`src/rtl/shift_latch_pkg.sv`:
```
`default_nettype none
// ============================================================================
// Module      : shift_latch_pkg
// Description : Shared constants for the shift_latch_reg block: shift-stage
//               mode encodings and the default key debounce count.
// Revision    : 1.0 - initial release
// ============================================================================
package shift_latch_pkg;

    // Shift-stage operating modes, sampled only in the shift-pulse cycle
    localparam logic [1:0] MODE_HOLD = 2'b00;
    localparam logic [1:0] MODE_SHL  = 2'b01;
    localparam logic [1:0] MODE_SHR  = 2'b10;
    localparam logic [1:0] MODE_LOAD = 2'b11;

    // 10 ms of stable key level at a 50 MHz system clock
    localparam int unsigned DEFAULT_DEBOUNCE_CYCLES = 500000;

endpackage : shift_latch_pkg
`default_nettype wire

```
`src/rtl/key_pulse_gen.sv`:
```
`default_nettype none
// ============================================================================
// Module      : key_pulse_gen
// Description : Turns a raw, asynchronous, bouncy push-button into a single
//               clean one-cycle strobe on each press.
//               Path: 2-FF synchroniser -> (optional) debounce counter ->
//               registered rising-edge detector.
//               Build option: SHIFT_LATCH_DEBOUNCE_EN
//                 defined   : level must be stable DEBOUNCE_CYCLES samples,
//                             press-to-pulse latency 2 + DEBOUNCE_CYCLES + 1
//                 undefined : synchroniser + edge detector only, latency 3
// Ports       : clk       - system clock
//               rst       - synchronous active-high reset
//               key       - raw key level, active-high when pressed
//               key_pulse - one-cycle strobe per accepted press
// Revision    : 1.0 - initial release
// ============================================================================
module key_pulse_gen
    import shift_latch_pkg::*;
#(
    parameter int unsigned DEBOUNCE_CYCLES = DEFAULT_DEBOUNCE_CYCLES
) (
    input  logic clk,
    input  logic rst,
    input  logic key,
    output logic key_pulse
);

    generate
        if (DEBOUNCE_CYCLES < 1) begin : g_cfg_check
            $error("key_pulse_gen: DEBOUNCE_CYCLES must be at least 1");
        end
    endgenerate

    logic       sync1;
    logic       sync2;
    logic [1:0] fill;      // marks when sync2 reflects a real post-reset sample
    logic       armed;     // set once the key has been seen released after reset
    logic       level;     // accepted key level
    logic       level_d;

    // Synchroniser plus arming. A key held through reset must not produce a
    // pulse, so the edge detector is gated until the synchronised key has
    // been observed low. The fill pipe keeps the reset-cleared synchroniser
    // contents from counting as a genuine "released" observation.
    always_ff @(posedge clk) begin
        if (rst) begin
            sync1 <= 1'b0;
            sync2 <= 1'b0;
            fill  <= 2'b00;
            armed <= 1'b0;
        end else begin
            sync1 <= key;
            sync2 <= sync1;
            fill  <= {fill[0], 1'b1};
            if (fill[1] && !sync2) begin
                armed <= 1'b1;
            end
        end
    end

`ifdef SHIFT_LATCH_DEBOUNCE_EN
    localparam int CNT_W = (DEBOUNCE_CYCLES > 1) ? $clog2(DEBOUNCE_CYCLES) : 1;
    localparam logic [CNT_W-1:0] CNT_LAST = CNT_W'(DEBOUNCE_CYCLES - 1);

    logic [CNT_W-1:0] cnt;
    logic             stable;

    // Count consecutive samples that disagree with the accepted level; any
    // sample that agrees again (a bounce) restarts the count.
    always_ff @(posedge clk) begin
        if (rst) begin
            cnt    <= '0;
            stable <= 1'b0;
        end else if (sync2 == stable) begin
            cnt <= '0;
        end else if (cnt == CNT_LAST) begin
            cnt    <= '0;
            stable <= sync2;
        end else begin
            cnt <= cnt + 1'b1;
        end
    end

    assign level = stable;
`else
    assign level = sync2;
`endif

    // Registered rising-edge detector; releases never produce a strobe
    always_ff @(posedge clk) begin
        if (rst) begin
            level_d   <= 1'b0;
            key_pulse <= 1'b0;
        end else begin
            level_d   <= level;
            key_pulse <= armed & level & ~level_d;
        end
    end

endmodule : key_pulse_gen
`default_nettype wire

```
`src/rtl/shift_latch_reg.sv`:
```
`default_nettype none
// ============================================================================
// Module      : shift_latch_reg
// Description : Parametrised 74HC595-style register: a shift stage clocked by
//               a debounced SH key and a storage latch clocked by a debounced
//               ST key, with hold / shift-left / shift-right / parallel-load
//               modes, active-low output enable and a serial cascade output.
//               Build option: SHIFT_LATCH_DEBOUNCE_EN (key debounce enable,
//               see key_pulse_gen).
// Ports       : clk        - system clock, all state on posedge
//               rst        - synchronous active-high reset
//               ds         - serial data in
//               sh_key     - raw shift-clock key
//               st_key     - raw storage-clock key
//               oe_n       - output enable, active-low (1 blanks q to ones)
//               mode       - 00 hold, 01 shl, 10 shr, 11 load
//               pdata      - parallel load data
//               q          - storage stage or all-ones when blanked
//               q_serial   - cascade output, last bit shifted out
//               sh_pulse_o - one-cycle debounced shift strobe
// Revision    : 1.0 - initial release
// ============================================================================
module shift_latch_reg
    import shift_latch_pkg::*;
#(
    parameter int unsigned      WIDTH           = 8,
    parameter int unsigned      DEBOUNCE_CYCLES = DEFAULT_DEBOUNCE_CYCLES,
    parameter logic [WIDTH-1:0] INIT_VAL        = {WIDTH{1'b1}},
    parameter bit               INVERT_DS       = 1'b1
) (
    input  logic             clk,
    input  logic             rst,
    input  logic             ds,
    input  logic             sh_key,
    input  logic             st_key,
    input  logic             oe_n,
    input  logic [1:0]       mode,
    input  logic [WIDTH-1:0] pdata,
    output logic [WIDTH-1:0] q,
    output logic             q_serial,
    output logic             sh_pulse_o
);

    generate
        if (WIDTH < 2) begin : g_width_check
            $error("shift_latch_reg: WIDTH must be at least 2");
        end
    endgenerate

    logic             sh_pulse;
    logic             st_pulse;
    logic             d_in;
    logic [WIDTH-1:0] shift_r;
    logic [WIDTH-1:0] store_r;

    key_pulse_gen #(
        .DEBOUNCE_CYCLES (DEBOUNCE_CYCLES)
    ) u_sh_key (
        .clk       (clk),
        .rst       (rst),
        .key       (sh_key),
        .key_pulse (sh_pulse)
    );

    key_pulse_gen #(
        .DEBOUNCE_CYCLES (DEBOUNCE_CYCLES)
    ) u_st_key (
        .clk       (clk),
        .rst       (rst),
        .key       (st_key),
        .key_pulse (st_pulse)
    );

    assign d_in = ds ^ INVERT_DS;

    // Storage captures the pre-update shift value, so coincident ST and SH
    // pulses behave like the 595 with ST ahead of SH.
    always_ff @(posedge clk) begin
        if (rst) begin
            shift_r  <= INIT_VAL;
            store_r  <= INIT_VAL;
            q_serial <= 1'b1;
        end else begin
            if (st_pulse) begin
                store_r <= shift_r;
            end
            if (sh_pulse) begin
                case (mode)
                    MODE_HOLD: begin
                        shift_r <= shift_r;
                    end
                    MODE_SHL: begin
                        shift_r  <= {shift_r[WIDTH-2:0], d_in};
                        q_serial <= shift_r[WIDTH-1];
                    end
                    MODE_SHR: begin
                        shift_r  <= {d_in, shift_r[WIDTH-1:1]};
                        q_serial <= shift_r[0];
                    end
                    MODE_LOAD: begin
                        shift_r <= pdata;
                    end
                    default: begin
                        shift_r <= shift_r;
                    end
                endcase
            end
        end
    end

    // Blanking is combinational so oe_n acts in the same cycle; store_r keeps
    // updating underneath.
    assign q          = oe_n ? {WIDTH{1'b1}} : store_r;
    assign sh_pulse_o = sh_pulse;

endmodule : shift_latch_reg
`default_nettype wire

```
`config.mk`:
```
export PLATFORM = asap7
export DESIGN_NAME = shift_latch_reg
export DESIGN_NICKNAME = d
export VERILOG_FILES = /design/src/rtl/shift_latch_pkg.sv /design/src/rtl/key_pulse_gen.sv /design/src/rtl/shift_latch_reg.sv
export SDC_FILE = /design/constraint.sdc
export NUM_CORES = 1
export LEC_CHECK = 0
export BUFFER_PORTS_ARGS = -buffer_cell BUFx2_ASAP7_75t_R
export CORE_MARGIN = 1.5
export CORE_UTILIZATION = 55
export CORNER = WC
export CTS_CLUSTER_DIAMETER = 8
export CTS_CLUSTER_SIZE = 20
export DETAILED_ROUTE_END_ITERATION = 12
export PLACE_DENSITY = 0.8
export SETUP_SLACK_MARGIN = 5.0
export SKIP_CTS_REPAIR_TIMING = 1
export SYNTH_ARGS = -nofsm -noshare
export SYNTH_HDL_FRONTEND = slang
export SYNTH_SLANG_ARGS = --single-unit
```
`constraint.sdc`:
```
# times in ps, capacitances in fF
create_clock -name clk -period 350 [get_ports clk]
set_clock_uncertainty 15 [all_clocks]
set_input_delay 35 -clock clk [delete_from_list [all_inputs] [get_ports clk]]
set_output_delay 35 -clock clk [all_outputs]
set_load 5 [all_outputs]
```
==> impl_metrics.toml, run 1 <==
[floorplan]
floorplan.core_area_um2 = 30.6
ioPinCount = 26
rows = 20
floorplan.die_area_um2 = 76.3
die_y_um = 8.73
die-width_um = 8.73
initial_core_util_pct = 59.0

[critical_path]
timing.reg2reg.setup_slack_ps = 66
worst_ep_required_time_ps = 300
reg2reg_from = "u_sh_key.key_pulse"
logic_depth_of_the_worst_register_to_register_path = 2
worst_path_fanout_max = 4
path_class = "register to primary output"
critPathLaunchType = "register"
critPathCaptureType = "primary output"
critical_path_arrival_ps = 256
rr_endpoint = "shift_r[7]"

[synth]
synth.lib_cells_used.distinct = 17
post_synth_instance_area_um2 = 18.1
synth_top_cell_area_share_pct = 46.8
synth_cells = 134
yosys.area.top_type = "DFFHQNx1_ASAP7_75t_R"
syn-mean-instance-area_um2 = 0.135
ys.warnings.count = 1
synth.ff_latch_count = 29
synth_fp_nets = 150
synth_top_cells_by_area = "DFFHQNx1_ASAP7_75t_R, NAND2x1_ASAP7_75t_R, AND2x2_ASAP7_75t_R"
register_area_share_after_synthesis_pct = 46.8

[sta]
fin_tns_setup_ps = 0
worst_slew_margin_relative_to_its_limit_pct = 56.4
finalWorstSetupSlack_ps = 44.1
fin_worst_hold_slack_ps = 2.91
finalSetupViolations = 0
timing_max_transition_violations_final = 0
hold_violations = 0
maximum_clock_rate_mhz = 3270
share_of_the_clock_period_used_by_the_worst_path_after_layout_pct = 87.4
grt_setup_unrepaired = "false"
layout_min_cycle_time_ps = 306
max_slew.worst_pin.slew_ps = 140

[finish]
multi_input_comb_area_um2 = 8.65
fillers = 169
seq_area_um2 = 8.46
num_antenna_cells = 0
areaGrowthSynthToFinish_pct = 24.0
final_area_um2 = 22.4
nets = 193
drive_above_1_share_pct = 41.6

[power_and_ir_drop]
total_power_mw = 0.138
leakagePower_nw = 265
power_density_relative_to_cell_area_nw_per_um2 = 6160
worst_ir_drop_vdd_v = 0.00362

[hold_path]
timing.hold.worst_endpoint = "shift_r[2]"
class_of_the_tightest_hold_or_removal_check = "input port to register"
holdCritStartpoint = "pdata[2]"
min_delay_path_depth = 4

[drt]
detail_route.drc_violations = 0
drt-initial-drc-count = 33
route.final.wire_length_um = 315
detail_route.wirelength.m2_um = 124
avgRoutedWirePerCell_um = 1.44
vias_after_detailed_routing = 1272
first_pass_iters = 2
route.m3.wl_um = 143
m4WireLength_um = 35
via_per_inst = 5.83
final_antenna_net_count = 0

[global_route]
grt_first_pass_wirelength_um = 497
grt_util_all_layers_pct = 5.02
first_global_vias = 1129
grt_overflow = 0
grt_start_max_net_pins = 19

[clocking]
htreeDepth = 2
cts_buffers = 5
clock_tree.root_cell = "BUFx2_ASAP7_75t_R"
numClockSinks = 29
clkTransAtPathRegs_ps = 42
worst_skew_pair.late_latency_ps = 72
ctsLongestPathBuffers = 2
tritoncts = "done"

[place]
dp_hpwl_um = 225
place_ws_ps = 44.9
place.port_buffers = 25
gp_congestion = 0.498
dp_area_um2 = 20.7

[flow_run]
drv_cap = 0

[outcome]
status = "complete, no violations"
[Yosys cell counts]
cell type             number
DFFHQNx1_ASAP7_75t_R      29
NAND2x1_ASAP7_75t_R       16
AND2x2_ASAP7_75t_R        14
AO21x1_ASAP7_75t_R        13
NOR2x1_ASAP7_75t_R        13
INVx1_ASAP7_75t_R         12
OA21x2_ASAP7_75t_R         9
AO221x1_ASAP7_75t_R        8
OAI21x1_ASAP7_75t_R        8
AND3x1_ASAP7_75t_R         3
BUFx2_ASAP7_75t_R          3
BUFx3_ASAP7_75t_R          1
BUFx6f_ASAP7_75t_R         1
OA211x2_ASAP7_75t_R        1
OR3x1_ASAP7_75t_R          1
OR4x1_ASAP7_75t_R          1
XOR2x2_ASAP7_75t_R         1
[metal layers]
layer,share of wire (%),GRT usage (%),vias up
M6,0,0,0
M1,-,-,532
M5,3.2,1.77,0
M2,39,10.5,657
M7,0,0,-
M4,11,3.70,12
M3,45,8.87,71
[layout by cell type (no fill, tap or decap), drive strengths merged]
cell type | Yosys | final
BUF | 5 | 48
DFFHQN | 29 | 29
NAND2 | 16 | 16
AND2 | 14 | 14
NOR2 | 13 | 13
AO21 | 13 | 13
INV | 12 | 13
OA21 | 9 | 9
AO221 | 8 | 8
OAI21 | 8 | 8
AND3 | 3 | 3
XOR2 | 1 | 1
OR3 | 1 | 1
OR4 | 1 | 1
OA211 | 1 | 1
[stage by stage]
| stage | std cells | util (%) |
|---|---|---|
| floorplan | 134 | - |
| global placement | 195 | 67.6 |
| detailed placement | 195 | 67.6 |
| CTS | 203 | 69.7 |
| global route | 218 | 73.2 |
| finish | 218 | 73.2 |
[cell type report]
class | count | area share [%]
repair buffers | 41 | 13.4
clock buffers | 7 | 2.47
well taps | 40 | 5.20
clock inverters | 1 | 0.325
multi-input cells | 88 | 38.6
flip-flops and latches | 29 | 37.7
inverters | 12 | 2.34
[critical path, cell delays in order (launching register included)]
cell and delay, ps:
DFFHQNx1_ASAP7_75t_R 100, INVx1_ASAP7_75t_R 33, BUFx2_ASAP7_75t_R 50
[kinds of logic (layout without fill, tap and decap cells)]
family	count (synthesis)	after routing	share of synthesized area [%]
xor+xnor	1	1	0.887
simple gates	48	48	23.3
buf+inv	17	61	5.40
flops	29	29	46.8
compound gates	39	39	23.6
[registers in the layout (all words and copies together) (netlist names)]
register and count:
q_serial 1, shift_r 8, store_r 8, u_sh_key.armed 1, u_sh_key.fill 1, u_sh_key.key_pulse 1
u_sh_key.level 1, u_sh_key.level_d 1, u_sh_key.sync1 1, u_st_key.armed 1, u_st_key.fill 1, u_st_key.key_pulse 1
u_st_key.level 1, u_st_key.level_d 1, u_st_key.sync1 1
[where the power goes]
part,internal [mW],switching [mW],total (mW)
Clock,0.0185,0.0251,0.0436
Combinational,0.00792,0.00761,0.0157
Sequential,0.0780,0.000795,0.0789
Total,0.104,0.0335,0.138
[worst max-delay path by stage]
stage                             startpoint         end  slack [ps]  depth (start not counted)
after floorplan           u_sh_key.key_pulse    q_serial          54                          4
after global placement               mode[0]  shift_r[7]          52                          4
after detailed placement             mode[0]  shift_r[7]          45                          4
after CTS                 u_sh_key.key_pulse  sh_pulse_o          43                          2
after global routing      u_sh_key.key_pulse  sh_pulse_o          29                          2
final                     u_sh_key.key_pulse  sh_pulse_o          44                          2
Power figures use the tool's default switching activity.
==> run 2, diff against run 1 <==
--- a/config.mk
+++ b/config.mk
@@ -12,6 +12,7 @@
 export CTS_CLUSTER_DIAMETER = 8
 export CTS_CLUSTER_SIZE = 20
 export DETAILED_ROUTE_END_ITERATION = 12
+export MAX_ROUTING_LAYER = M5
 export PLACE_DENSITY = 0.8
 export SETUP_SLACK_MARGIN = 5.0
 export SKIP_CTS_REPAIR_TIMING = 1
==> run 2 against run 1 <==
- via count barely moved
- total power grew 0.22%
- core utilization did not move
- flip-flop and latch count stayed put
- first-iteration DRC count shrank 52%
- highest routed layer unchanged
- die area is the same
- sequential share of layout area is the same
- critical path depth stayed put
==> impl_metrics.toml, run 2 (synthesized netlist as in run 1, its figures left out) <==
[outcome]
status = "complete, no violations"

[power_and_ir_drop]
seq_power_share_pct = 56.9
total_power_mw = 0.139
p_int_mw = 0.104
combPwrFrac_pct = 11.3
share_clk_of_total_power_pct = 31.7
worst_ir_drop_vdd_v = 0.00346
swShare_pct = 24.4
leakagePower_nw = 265
switching_power_mw = 0.0338
power_density_relative_to_cell_area_nw_per_um2 = 6180

[drt]
first_pass_iters = 4
vias_after_detailed_routing = 1273
via_per_inst = 5.84
detail_route.drc_violations = 0
avgRoutedWirePerCell_um = 1.43
drt-initial-drc-count = 16
route.final.wire_length_um = 312
final_antenna_net_count = 0

[critical_path]
startpoint = "u_sh_key.key_pulse"
critPathCaptureType = "primary output"
path_class = "register to primary output"
reg2reg_from = "u_sh_key.key_pulse"
worst_ep_required_time_ps = 300
timing.reg2reg.setup_slack_ps = 65
worst_path_fanout_max = 4
critical_path_arrival_ps = 257
setup.worst_path.end = "sh_pulse_o"
critPathLaunchType = "register"
rr_endpoint = "shift_r[7]"
logic_depth_of_the_worst_register_to_register_path = 2

[finish]
num_antenna_cells = 0
fillers = 167
fin_cells = 218
reg_top3 = "shift_r: 8 flops, store_r: 8 flops"
areaGrowthSynthToFinish_pct = 24.0
drive_above_1_share_pct = 41.6
layout.cells.most_common = "BUFx2_ASAP7_75t_R"
nets = 193
mostFrequentLayoutCells = "BUFx2_ASAP7_75t_R, DFFHQNx1_ASAP7_75t_R, NAND2x1_ASAP7_75t_R, AND2x2_ASAP7_75t_R"

[floorplan]
floorplan.die_area_um2 = 76.3
initial_core_util_pct = 59.0
ioPinCount = 26
die-width_um = 8.73
die_y_um = 8.73
floorplan.core_area_um2 = 30.6
rows = 20

[sta]
hold_violations = 0
fin_tns_setup_ps = 0
worst_slew_margin_relative_to_its_limit_pct = 56.2
max_slew.worst_pin.slew_ps = 140
maximum_clock_rate_mhz = 3250
share_of_the_clock_period_used_by_the_worst_path_after_layout_pct = 87.8
layout_min_cycle_time_ps = 307
finalSetupViolations = 0
grt_setup_unrepaired = "false"
timing_max_transition_violations_final = 0

[clocking]
tritoncts = "done"
htreeDepth = 2
numClockSinks = 29
cts_buffers = 5
ctsLongestPathBuffers = 2
clkTransAtPathRegs_ps = 43
worst_skew_pair.late_latency_ps = 73
clock_tree.root_cell = "BUFx2_ASAP7_75t_R"

[place]
gp_congestion = 0.550
dp_hpwl_um = 227
place.port_buffers = 25
placed_insts = 195

[flow_run]
drv_cap = 0

[global_route]
grt_start_max_net_pins = 19
first_global_vias = 1158
grt_overflow = 0
grt_first_pass_wirelength_um = 485
grt_util_all_layers_pct = 6.34

[hold_path]
class_of_the_tightest_hold_or_removal_check = "input port to register"
## run 2: cell counts in the layout (fill, tap and decap cells not counted)
No cell type changed its count.
## run 2: power by group through the flow
stage	registers (mW)	clock network [mW]	logic, mW
after floorplan	0.0819	0	0.0103
after global placement	0.0820	0	0.0130
after detailed placement	0.0820	0	0.0132
after CTS	0.0789	0.0444	0.0133
after global routing	0.0789	0.0471	0.0164
final	0.0789	0.0440	0.0157
## run 2: critical path, stage by stage, from the launching register on
cell and delay, ps:
DFFHQNx1_ASAP7_75t_R 101, INVx1_ASAP7_75t_R 33, BUFx2_ASAP7_75t_R 50
## run 2: final cells by class
cell class / count / area (µm²) / area share [%]
Timing Repair Buffer: 41 / 3.00 / 13.4
Multi-Input combinational cell: 88 / 8.65 / 38.6
Clock buffer: 7 / 0.554 / 2.47
Clock inverter: 1 / 0.0729 / 0.325
Tap cell: 40 / 1.17 / 5.20
Sequential cell: 29 / 8.46 / 37.7
Inverter: 12 / 0.525 / 2.34
## run 2: worst min path at each step
stage	startpoint	endpoint	slack (ps)	cells after the start
final	rst	shift_r[7]	8	3
after global routing	rst	shift_r[7]	3	3
after CTS	sh_key	u_sh_key.sync1	-31	2
after detailed placement	sh_key	u_sh_key.sync1	55	2
after global placement	st_key	u_st_key.sync1	55	2
after floorplan	sh_key	u_sh_key.sync1	30	1
## run 2: through the flow
stage	setup WS (ps)	hold WS [ps]	area, µm²	utilization [%]
after global routing	34.4	3.11	22.4	73.2
final	42.7	8.24	22.4	73.2
after floorplan	54.2	29.6	18.1	-
after CTS	43.0	-31.0	21.3	69.7
after global placement	54.3	55.4	20.7	67.6
after detailed placement	43.6	55.5	20.7	67.6
## run 2: layer usage
metal | up-vias | track usage, % | wire, µm | part of all wire (%)
M7 | - | - | 0 | 0
M6 | 0 | - | 0 | 0
M5 | 0 | 1.99 | 11 | 3.5
M4 | 16 | 2.70 | 25 | 8.0
M3 | 74 | 8.79 | 144 | 46
M2 | 651 | 10.6 | 130 | 42
M1 | 532 | - | - | -
